==> src/rtl/sdrahb_cdc_wr_arbiter.sv <==
// sdrahb_cdc_wr_arbiter
// Round-robin write-port arbiter for one CDC_FIFO. A granted requester keeps
// the port until its LAST beat. Each accepted beat is tagged {id, last, data}
// and held in a single output stage that drives the FIFO write port.
//
// state  | meaning
// -------+----------------------------------------------------------------
// ARB    | no burst open; round-robin scan starting at rr_ptr
// BURST  | owner holds the port until it transfers a LAST beat (LOCKED=1)

module sdrahb_cdc_wr_arbiter #(
  parameter int NUM_REQ    = 2,
  parameter int DATA_WIDTH = 16,
  localparam int ID_W      = (NUM_REQ <= 2) ? 1 : $clog2(NUM_REQ),
  localparam int WORD_W    = ID_W + 1 + DATA_WIDTH
) (
  input  logic                          CLK_WR,
  input  logic                          W_RST_N,
  input  logic                          TERMINATE,
  input  logic [NUM_REQ-1:0]            REQ_VALID,
  input  logic [NUM_REQ-1:0]            REQ_LAST,
  input  logic [NUM_REQ*DATA_WIDTH-1:0] REQ_DATA,
  output logic [NUM_REQ-1:0]            REQ_READY,
  input  logic                          FIFO_RDY,
  output logic                          FIFO_WR_EN,
  output logic [WORD_W-1:0]             FIFO_DATA,
  output logic                          FIFO_TERM,
  output logic                          LOCKED
);

  typedef logic [ID_W-1:0] id_t;
  typedef enum logic {ST_ARB = 1'b0, ST_BURST = 1'b1} state_t;

  localparam id_t LAST_ID = id_t'(NUM_REQ - 1);

  state_t                  state;
  id_t                     rr_ptr;
  id_t                     owner;
  logic                    out_vld;
  logic [WORD_W-1:0]       out_word;
  logic                    fifo_term;

  logic [NUM_REQ-1:0]      grant;
  logic                    slot_free;
  logic                    xfer;
  id_t                     xfer_id;
  logic                    xfer_last;
  logic [DATA_WIDTH-1:0]   xfer_data;

  // Explicit wrap so non-power-of-two requester counts never point past the end.
  function automatic id_t wrap_inc(input id_t v);
    return (v == LAST_ID) ? '0 : id_t'(v + 1'b1);
  endfunction

  // Grant: burst owner when locked, else first valid requester from rr_ptr onward.
  always_comb begin
    int  idx;
    logic found;
    grant = '0;
    idx   = 0;
    found = 1'b0;
    if (state == ST_BURST) begin
      grant[owner] = 1'b1;
    end else begin
      for (int k = 0; k < NUM_REQ; k++) begin
        idx = int'(rr_ptr) + k;
        if (idx >= NUM_REQ) idx = idx - NUM_REQ;
        if (!found && REQ_VALID[id_t'(idx)]) begin
          grant[id_t'(idx)] = 1'b1;
          found = 1'b1;
        end
      end
    end
  end

  // Ready is withheld while the stage is stuck or an abort is in flight;
  // the reset term keeps REQ_READY low for the whole time reset is asserted.
  assign slot_free = !out_vld || FIFO_RDY;
  assign REQ_READY = (slot_free && !TERMINATE && !fifo_term && W_RST_N) ? grant : '0;

  // Select the beat being transferred this cycle (grant is one-hot or zero).
  always_comb begin
    xfer      = 1'b0;
    xfer_id   = '0;
    xfer_last = 1'b0;
    xfer_data = '0;
    for (int i = 0; i < NUM_REQ; i++) begin
      if (REQ_VALID[i] && REQ_READY[i]) begin
        xfer      = 1'b1;
        xfer_id   = id_t'(i);
        xfer_last = REQ_LAST[i];
        xfer_data = REQ_DATA[i*DATA_WIDTH +: DATA_WIDTH];
      end
    end
  end

  // Arbiter FSM, round-robin pointer and the one-entry output stage.
  always_ff @(posedge CLK_WR or negedge W_RST_N) begin
    if (!W_RST_N) begin
      state     <= ST_ARB;
      rr_ptr    <= '0;
      owner     <= '0;
      out_vld   <= 1'b0;
      out_word  <= '0;
      fifo_term <= 1'b0;
    end else begin
      fifo_term <= TERMINATE;
      if (TERMINATE) begin
        out_vld  <= 1'b0;
        out_word <= '0;
        state    <= ST_ARB;
        rr_ptr   <= '0;
      end else begin
        if (xfer) begin
          out_vld  <= 1'b1;
          out_word <= {xfer_id, xfer_last, xfer_data};
        end else if (FIFO_RDY) begin
          out_vld  <= 1'b0;
        end
        if (xfer) begin
          if (xfer_last) begin
            rr_ptr <= wrap_inc(xfer_id);
            state  <= ST_ARB;
          end else begin
            owner  <= xfer_id;
            state  <= ST_BURST;
          end
        end
      end
    end
  end

  assign FIFO_WR_EN = out_vld;
  assign FIFO_DATA  = out_word;
  assign FIFO_TERM  = fifo_term;
  assign LOCKED     = (state == ST_BURST);

endmodule

==> config.mk <==
export PLATFORM = ihp-sg13g2
export DESIGN_NAME = sdrahb_cdc_wr_arbiter
export DESIGN_NICKNAME = d
export VERILOG_FILES = /design/src/rtl/sdrahb_cdc_wr_arbiter.sv
export SDC_FILE = /design/constraint.sdc
export NUM_CORES = 1
export LEC_CHECK = 0
export BUFFER_PORTS_ARGS = -buffer_cell sg13g2_buf_2
export CAP_MARGIN = 20
export CORE_UTILIZATION = 46
export DETAILED_ROUTE_END_ITERATION = 8
export PLACE_DENSITY_LB_ADDON = 0.25
export SLEW_MARGIN = 20
export SYNTH_ARGS = -nofsm -noshare
export SYNTH_HDL_FRONTEND = slang
export SYNTH_SLANG_ARGS = --single-unit
==> constraint.sdc <==
create_clock -name CLK_WR -period 1.5 [get_ports CLK_WR]
set_clock_uncertainty 0.05 [all_clocks]
set_input_delay 0.15 -clock CLK_WR [delete_from_list [all_inputs] [get_ports CLK_WR]]
set_output_delay 0.15 -clock CLK_WR [all_outputs]
set_load 0.005 [all_outputs]
==> impl_metrics.ini, run 1 <==
[drt]
postRouteWirelength_um = 4590
via_per_inst = 5.58
drt_first_iter_violations = 34
drtAntennaViolNets = 0
post-route-drc-count = 0
drt-wirelength-per-cell_um = 24.3
detailroute.via_count = 1055
drt_pass1_iterations = 4

[setup_path]
setup.worst_path.end_class = register
timing.reg2reg.worst_path_depth = 7
cp_max_fo = 8
start_kind = register
worst-endpoint-arrival_ns = 1.30
crit_type = register to register
cp.required_ns = 1.52

[clocking]
cts.repair.resized = 0
cts_hold_repair.buffers = 0
cts_setup_buffers = 0
cts_made_buffers = 5
root_buffer = sg13g2_buf_2
worst_skew_pair.late_latency_ns = 0.19
clock_tree.buffer_depth = 2
cts.reportedPaths.clkPinSlew_ns = 0.06
htree_num_levels = 2
cts_sinks = 23
tritoncts_clock_tree = done

[timing]
pins_over_their_fanout_limit = 0
setup_repair_after_global_routing_missed_its_margin = false
slew_violations = 0
worst_slew_margin_rel = 0.906
period_share = 0.859
max_clock_freq_mhz = 776
period_minus_slack_ns = 1.29
holdWs_ns = 0.0447
setup_viol = 0
slew_of_the_pin_with_the_lowest_slew_margin_ns = 0.235
setup_total_negative_slack_ns = 0
final.setup.worst_slack_ns = 0.211
finalHoldViolations = 0

[pwr]
seqPwrFrac = 0.737
power_report.internal_total_mw = 1.00
netSwitchingFraction = 0.164
pwr-share-clk = 0.157
cellPowerDensity_nw_per_um2 = 465
max-vdd-ir-drop_mv = 2.61
comb_power_share = 0.105
power.switching_mw = 0.196
finalPower_mw = 1.20
p_leak_nw = 114

[floorplan]
core-area_um2 = 4230
initial_core_util = 0.477
floorplan.die.width_um = 101
fp.dieArea_um2 = 10200
std_cell_rows = 17
nWellTaps = 0
top_level_ports = 63
chipHeight_um = 101

[synth]
synth_simple_gate_area_share = 0.103
synthesis.instances = 118
post_synth_xor_area_fraction = 0
synth_seq_area_share = 0.559
main_combinational_cell_family_by_area_after_synthesis = compound AO/OA/AOI/OAI gates
netlist.area_leader.share = 0.559
synth_compound_gate_area_share = 0.210
synth_cell_types = 24
yosysWarningCount = 1
syn_area_per_cell_um2 = 17.1
netlist_area_um2 = 2020
post_synth_main_area_contributors = sg13g2_dfrbpq_1, sg13g2_a22oi_1, sg13g2_o21ai_1, sg13g2_inv_1, sg13g2_buf_16
multiplexer_area_fraction_after_synthesis = 0
post-synth-top-area-cell = sg13g2_dfrbpq_1
synth_seq_cells = 23
mappedNetlistNets = 158

[placement]
dp_hpwl_um = 3900
routabilityCongestion = 0.547
buffer_ports.inserted = 62
placedInstanceArea_um2 = 2530
dp_slack_ns = 0.183

[finish]
final.fill_count = 240
nets = 230
design_area_um2 = 2580
layout-area-overhead-vs-synth_pct = 28.1
antennaDiodeCount = 0
drive_gt1_frac = 0.381

[global_routing]
grt_remaining_overflow = 0
grt_util_all_layers = 0.0606
grt_max_degree = 9
grt_first_pass_wirelength_um = 6800
grt_antenna_before_repair = 0
vias_in_the_first_global_route = 1085

[run]
maxCapViolCount = 0

[status]
status = completed

[min_path]
min_path_type = input port to register
hold_path_depth = 1
## critical path, stage by stage (launching register included)
cell	delay (ns)
sg13g2_dfrbpq_1	0.27
sg13g2_nor2b_2	0.06
sg13g2_a221oi_1	0.14
sg13g2_and2_1	0.14
sg13g2_buf_1	0.18
sg13g2_buf_1	0.17
sg13g2_a22oi_1	0.10
sg13g2_o21ai_1	0.05
## final cells by class
type                    instances  area [µm²]  area share
repair buffers                 73         644       0.249
flip-flops and latches         23        1130       0.436
clock buffers                   5        45.4      0.0176
multi-input cells              63         631       0.244
clock inverters                 1        5.44     0.00211
inverters                      24         131      0.0506
## metal layers
| metal | vias up | routed length (µm) | track usage |
|---|---|---|---|
| Metal2 | 490 | 2450 | 0.152 |
| Metal3 | 5 | 2130 | 0.0978 |
| Metal5 | - | 0 | 0 |
| Metal4 | 0 | 13 | 0 |
| Metal1 | 560 | - | - |
## Yosys cell counts
cell type and instances:
sg13g2_and2_1 1, sg13g2_a21o_1 1, sg13g2_buf_4 1, sg13g2_or3_1 2
sg13g2_nor3_1 1, sg13g2_buf_8 1, sg13g2_nor2_2 1, sg13g2_nand4_1 1
sg13g2_inv_1 24, sg13g2_nand2b_1 1, sg13g2_or2_1 1, sg13g2_o21ai_1 19
sg13g2_nor2_1 4, sg13g2_a21oi_1 2, sg13g2_a221oi_1 1, sg13g2_dfrbpq_1 23
sg13g2_nor2b_2 2, sg13g2_and3_1 1, sg13g2_buf_16 1, sg13g2_nand2_1 4
sg13g2_and4_1 1, sg13g2_a22oi_1 19, sg13g2_buf_2 5, sg13g2_and3_2 1
## power groups by stage
| stage | sequential [mW] | clock [mW] | combinational, mW |
|---|---|---|---|
| 2_1_floorplan | 0.899 | 0 | 0.0555 |
| 3_3_place_gp | 0.899 | 0 | 0.124 |
| 3_5_place_dp | 0.901 | 0 | 0.127 |
| 4_1_cts | 0.885 | 0.193 | 0.127 |
| 5_1_grt | 0.886 | 0.215 | 0.139 |
| 6_report | 0.886 | 0.189 | 0.126 |
## through the flow
stage | cells | util
3_5_place_dp | 183 | 0.599
2_1_floorplan | 118 | -
6_report | 189 | 0.611
3_3_place_gp | 183 | 0.599
4_1_cts | 189 | 0.611
5_1_grt | 189 | 0.611
## flip-flops by register name (all words and copies together) (netlist names)
register	cells
FIFO_TERM	1
rr_ptr	1
FIFO_DATA	18
owner	1
FIFO_WR_EN	1
LOCKED	1
## cells by family after synthesis
group	after synthesis
compound gates	42
buf+inv	32
flops	23
simple gates	21
## cells in the final DEF, fill, tap and decap left out, drive strengths merged
master | netlist | final
buf | 8 | 78
or3 | 2 | 2
nand4 | 1 | 1
and3 | 2 | 2
a22oi | 19 | 19
nor2 | 5 | 5
nor2b | 2 | 2
or2 | 1 | 1
nand2 | 4 | 4
nand2b | 1 | 1
o21ai | 19 | 19
and4 | 1 | 1
inv | 24 | 25
dfrbpq | 23 | 23
a221oi | 1 | 1
nor3 | 1 | 1
a21o | 1 | 1
a21oi | 2 | 2
and2 | 1 | 1
## final timing paths
path	startpoint	to	slack, ns
worst max-delay path	LOCKED	FIFO_DATA[13]	0.21
worst min-delay path	TERMINATE	FIFO_TERM	0.04
worst max register to register	LOCKED	FIFO_DATA[13]	0.21
worst min register to register	FIFO_DATA[5]	FIFO_DATA[5]	0.26
max in group asynchronous	W_RST_N	FIFO_DATA[4]	0.80
min in group asynchronous	W_RST_N	rr_ptr	0.10
(Power assumes the default switching activity.)
==> run 2, diff against run 1 <==
Settings changed: CORE_UTILIZATION 46 to 45.
==> run 2 against run 1 <==
Sequential share of layout area up 0.15 points. Global-route usage up 0.30 points. Hold slack better by 0.00096 ns. Final area down 0.35%. Largest cell class unchanged. Non-clock buffer count down 1. Setup slack worse by 0.032 ns. First-iteration DRC count up 68%. Register-to-register slack worse by 0.03 ns. Combinational power about the same. Critical endpoint is now FIFO_DATA[0]. Via count down 2.8%. Flip-flop and latch count unchanged.
==> impl_metrics.ini, run 2 (synthesis gave the netlist of run 1 again) <==
[finish]
largest_register_ffs = 18
final.fill_count = 238
final-seq-area_um2 = 1130
antennaDiodeCount = 0
layout-area-overhead-vs-synth_pct = 27.6
drive_gt1_frac = 0.378
layout_common_cells = sg13g2_buf_2, sg13g2_inv_1, sg13g2_dfrbpq_1
multi_input_area_um2 = 631
mostFrequentLayoutCell = sg13g2_buf_2
nets = 229

[floorplan]
top_level_ports = 63
nWellTaps = 0
initial_core_util = 0.474
std_cell_rows = 17
fp.dieArea_um2 = 10400
core-area_um2 = 4260
floorplan.die.width_um = 102
chipHeight_um = 102

[drt]
drt-wirelength-per-cell_um = 24.5
route.metal3.wl_um = 2120
drt_pass1_iterations = 4
via_per_inst = 5.45
drt_first_iter_violations = 57
wl_metal4_um = 82
post-route-drc-count = 0
wl_metal2_um = 2400
drtAntennaViolNets = 0
postRouteWirelength_um = 4610
detailroute.via_count = 1025

[timing]
slew_of_the_pin_with_the_lowest_slew_margin_ns = 0.212
finalHoldViolations = 0
max_clock_freq_mhz = 757
setup_viol = 0
setup_total_negative_slack_ns = 0
holdWs_ns = 0.0457
period_share = 0.881
worst_slew_margin_rel = 0.915
slew_violations = 0
pins_over_their_fanout_limit = 0
period_minus_slack_ns = 1.32
setup_repair_after_global_routing_missed_its_margin = false

[setup_path]
timing.critical_path.cells = nor2b_2 -> a221oi_1 -> and2_1 -> buf_1 -> buf_1 -> a22oi_1 -> o21ai_1
cpMostUsedCell = sg13g2_buf_1
reg2reg_to = FIFO_DATA[0]
r2r-start = LOCKED
setup.worst_path.end_class = register
worst-endpoint-arrival_ns = 1.34
crit_path_max_incr_delay_ns = 0.28
start_kind = register
ff2ff_setup_slack_ns = 0.18
timing.reg2reg.worst_path_depth = 7
crit_type = register to register
buffering_stage_count_on_the_worst_path_with_inverters_included = 2
cp_max_fo = 8
cp.required_ns = 1.51
critPathTopFamily = buffers and inverters
critPathSlowestCell = sg13g2_dfrbpq_1

[min_path]
hold_path_depth = 1
min_path_type = input port to register
worstHoldStart = TERMINATE
timing.hold.worst_endpoint = FIFO_TERM

[clocking]
cts.repair.resized = 0
clock_tree.buffer_depth = 2
htree_num_levels = 2
cts_hold_repair.buffers = 0
root_buffer = sg13g2_buf_2
tritoncts_clock_tree = done
cts_sinks = 23
cts_made_buffers = 5
cts_setup_buffers = 0
worst_skew_pair.late_latency_ns = 0.20
cts.reportedPaths.clkPinSlew_ns = 0.06

[global_routing]
grt_first_pass_wirelength_um = 7030
grt_remaining_overflow = 0
vias_in_the_first_global_route = 1094
grt_max_degree = 9
grt_util_all_layers = 0.0636
grt_antenna_before_repair = 0

[placement]
buffer_ports.inserted = 62
dp_hpwl_um = 3890
routabilityCongestion = 0.550

[pwr]
max-vdd-ir-drop_mv = 4.53
p_leak_nw = 119
cellPowerDensity_nw_per_um2 = 466

[status]
status = completed

[run]
maxCapViolCount = 0
[run 2: cell types whose count changed in the layout (fill, tap and decap cells not counted), sizes merged]
cell / previous run / this run
buf: 78 / 77
[run 2: power by group]
part / total (mW) / internal [mW] / switching (mW)
Clock: 0.191 / 0.0686 / 0.122
Combinational: 0.125 / 0.0647 / 0.0603
Sequential: 0.885 / 0.871 / 0.0144
[run 2: area by class of cell]
type                       count  share of cell area
clock buffer                   5              0.0176
sequential                    23               0.438
multi-input combinational     63               0.245
inverter                      24              0.0507
timing repair buffer          72               0.247
clock inverter                 1             0.00211
[run 2: how the worst max path moves through the flow]
stage               cells past startpoint             to  startpoint
floorplan                               8  FIFO_DATA[10]      LOCKED
global placement                        7   FIFO_DATA[6]      LOCKED
detailed placement                      7   FIFO_DATA[0]   TERMINATE
CTS                                     7   FIFO_DATA[0]      LOCKED
global route                            7   FIFO_DATA[5]      LOCKED
finish                                  7   FIFO_DATA[0]      LOCKED
[run 2: routing by layer]
layer,vias up,share of wire,track usage
Metal5,-,0,0
Metal4,0,0.018,0
Metal3,21,0.46,0.106
Metal2,447,0.52,0.155
Metal1,557,-,-
[run 2: through the flow]
| step | utilization | power [mW] | setup slack (ns) | std cells | instance area, µm² |
|---|---|---|---|---|---|
| 2_1_floorplan | - | 0.954 | 0.416 | 118 | 2020 |
| 3_3_place_gp | 0.593 | 1.02 | 0.209 | 182 | 2520 |
| 3_5_place_dp | 0.593 | 1.03 | 0.148 | 182 | 2520 |
| 6_report | 0.605 | 1.20 | 0.179 | 188 | 2570 |
| 4_1_cts | 0.605 | 1.21 | 0.157 | 188 | 2570 |
| 5_1_grt | 0.605 | 1.24 | 0.0689 | 188 | 2570 |
==> run 3, diff against run 2 <==
--- a/config.mk
+++ b/config.mk
@@ -6,8 +6,8 @@
 export NUM_CORES = 1
 export LEC_CHECK = 0
-export BUFFER_PORTS_ARGS = -buffer_cell sg13g2_buf_2
 export CAP_MARGIN = 20
 export CORE_UTILIZATION = 45
 export DETAILED_ROUTE_END_ITERATION = 8
+export DONT_BUFFER_PORTS = 1
 export PLACE_DENSITY_LB_ADDON = 0.25
 export SLEW_MARGIN = 20
==> constraint.sdc (replaced) <==
create_clock -name CLK_WR -period 1.5 [get_ports CLK_WR]
set_clock_uncertainty 0.05 [all_clocks]
set_input_delay 0.225 -clock CLK_WR [delete_from_list [all_inputs] [get_ports CLK_WR]]
set_output_delay 0.225 -clock CLK_WR [all_outputs]
set_load 0.005 [all_outputs]
==> run 3 against run 2 <==
Utilization decreased by 13 points. Critical endpoint is now FIFO_DATA[12]. Die area unchanged. Largest cell class unchanged. Largest power group unchanged. Sequential share of layout area increased by 12 points. Cell count decreased by 34%. Setup slack improved by 0.040 ns. Via count decreased by 20%. Combinational power decreased by 55%. Critical path type unchanged.
==> impl_metrics.ini, run 3 (synthesis gave the netlist of run 1 again) <==
[status]
status = completed

[timing]
worst_slew_margin_rel = 0.932
finalHoldViolations = 0
pins_over_their_fanout_limit = 0
period_share = 0.854
setup_total_negative_slack_ns = 0
setup_viol = 0
slew_of_the_pin_with_the_lowest_slew_margin_ns = 0.170
max_clock_freq_mhz = 780
slew_violations = 0
period_minus_slack_ns = 1.28
setup_repair_after_global_routing_missed_its_margin = false

[setup_path]
path_depth = 7
buffering_stage_count_on_the_worst_path_with_inverters_included = 2
crit_path_max_incr_delay_ns = 0.29
timing.critical_path.cells = nor2b_2 -> a221oi_1 -> and2_1 -> buf_2 -> buf_1 -> a22oi_1 -> o21ai_1
cp.required_ns = 1.52
cp_max_fo = 8
crit_type = register to register
setup.worst_path.end_class = register
timing.reg2reg.worst_path_depth = 7
critPathSlowestCell = sg13g2_dfrbpq_1
critPathTopFamily = compound AO/OA/AOI/OAI gates
worst-endpoint-arrival_ns = 1.30
start_kind = register

[placement]
place_inst = 117
buffer_ports.inserted = 0
routabilityCongestion = 0.548
dp_hpwl_um = 3380

[finish]
layout-area-overhead-vs-synth_pct = -0.270
nets = 165
number_of_non_filler_instances_in_the_completed_layout = 124
layout_common_cells = sg13g2_inv_1, sg13g2_dfrbpq_1, sg13g2_o21ai_1, sg13g2_a22oi_1, sg13g2_buf_2
drive_gt1_frac = 0.0968
largest_register_ffs = 18
mostFrequentLayoutCell = sg13g2_inv_1
final.fill_count = 253
antennaDiodeCount = 0

[drt]
drt_pass1_iterations = 4
detailroute.via_count = 824
route.metal3.wl_um = 2050
drt-wirelength-per-cell_um = 34.1
via_per_inst = 6.65
postRouteWirelength_um = 4230
drt_first_iter_violations = 55
drtAntennaViolNets = 0
wl_metal2_um = 2100
post-route-drc-count = 0
wl_metal4_um = 78

[floorplan]
floorplan.die.width_um = 102
core-area_um2 = 4260
top_level_ports = 63
fp.dieArea_um2 = 10400
initial_core_util = 0.474
chipHeight_um = 102
nWellTaps = 0
std_cell_rows = 17

[clocking]
cts.reportedPaths.clkPinSlew_ns = 0.07
root_buffer = sg13g2_buf_2
cts.repair.resized = 0
clock_tree.buffer_depth = 2
cts_sinks = 23
cts_made_buffers = 5
htree_num_levels = 2
tritoncts_clock_tree = done
worst_skew_pair.late_latency_ns = 0.20

[pwr]
cellPowerDensity_nw_per_um2 = 567
max-vdd-ir-drop_mv = 2.49
p_leak_nw = 147

[min_path]
min_path_type = input port to register
hold_path_depth = 1

[global_routing]
vias_in_the_first_global_route = 869
grt_util_all_layers = 0.0578
grt_remaining_overflow = 0
grt_first_pass_wirelength_um = 6330
grt_antenna_before_repair = 0
grt_max_degree = 25

[run]
maxCapViolCount = 0
==> run 3: what timing repair did <==
item,in CTS,in global routing
hold endpoints to repair,1,0
hold buffers,1,0
setup buffers,0,0
==> run 3: final timing paths <==
path                                    start             to  slack, ns
worst max-delay path                   LOCKED  FIFO_DATA[12]       0.22
worst min-delay path                TERMINATE         rr_ptr       0.02
worst max register to register         LOCKED  FIFO_DATA[12]       0.22
worst min register to register  FIFO_DATA[11]  FIFO_DATA[11]       0.27
max in group asynchronous             W_RST_N  FIFO_DATA[14]       1.30
min in group asynchronous             W_RST_N  FIFO_DATA[17]       0.06
==> run 3: power by group <==
group          internal [mW]  switching (mW)
clock network         0.0687           0.126
logic                 0.0248          0.0309
registers              0.871          0.0201
total                  0.965           0.177
==> run 3: metrics by stage <==
stage	utilization	setup slack (ns)	total power, mW	cell area [µm²]	hold WS (ns)
after floorplan	-	0.381	0.954	2020	0.207
after global placement	0.457	0.239	0.959	1950	0.212
after detailed placement	0.457	0.184	0.961	1950	0.212
after CTS	0.473	0.199	1.15	2010	0.0201
after global routing	0.473	0.0672	1.18	2010	0.00282
final	0.473	0.219	1.14	2010	0.0173
==> run 3: final cells by class <==
cell class | count | area, µm² | area share
clock inverters | 1 | 5.44 | 0.00271
multi-input cells | 63 | 631 | 0.314
flip-flops and latches | 23 | 1130 | 0.560
clock buffers | 5 | 45.4 | 0.0225
inverters | 24 | 131 | 0.0649
repair buffers | 8 | 72.6 | 0.0361
==> run 3: routing by layer <==
metal   share of wire  up-vias  track usage
Metal1              -      429            -
Metal2           0.50      376        0.139
Metal3           0.49       19       0.0976
Metal4          0.018        0            0
Metal5              0        -            0
==> run 3: worst reg2reg max path: cells and delay by family (launching register included) <==
kind	cells	stage delay, ns
DFF	1	0.29
and+or+nand+nor	2	0.20
buffers and inverters	2	0.30
AOI/OAI and AO/OA	3	0.30
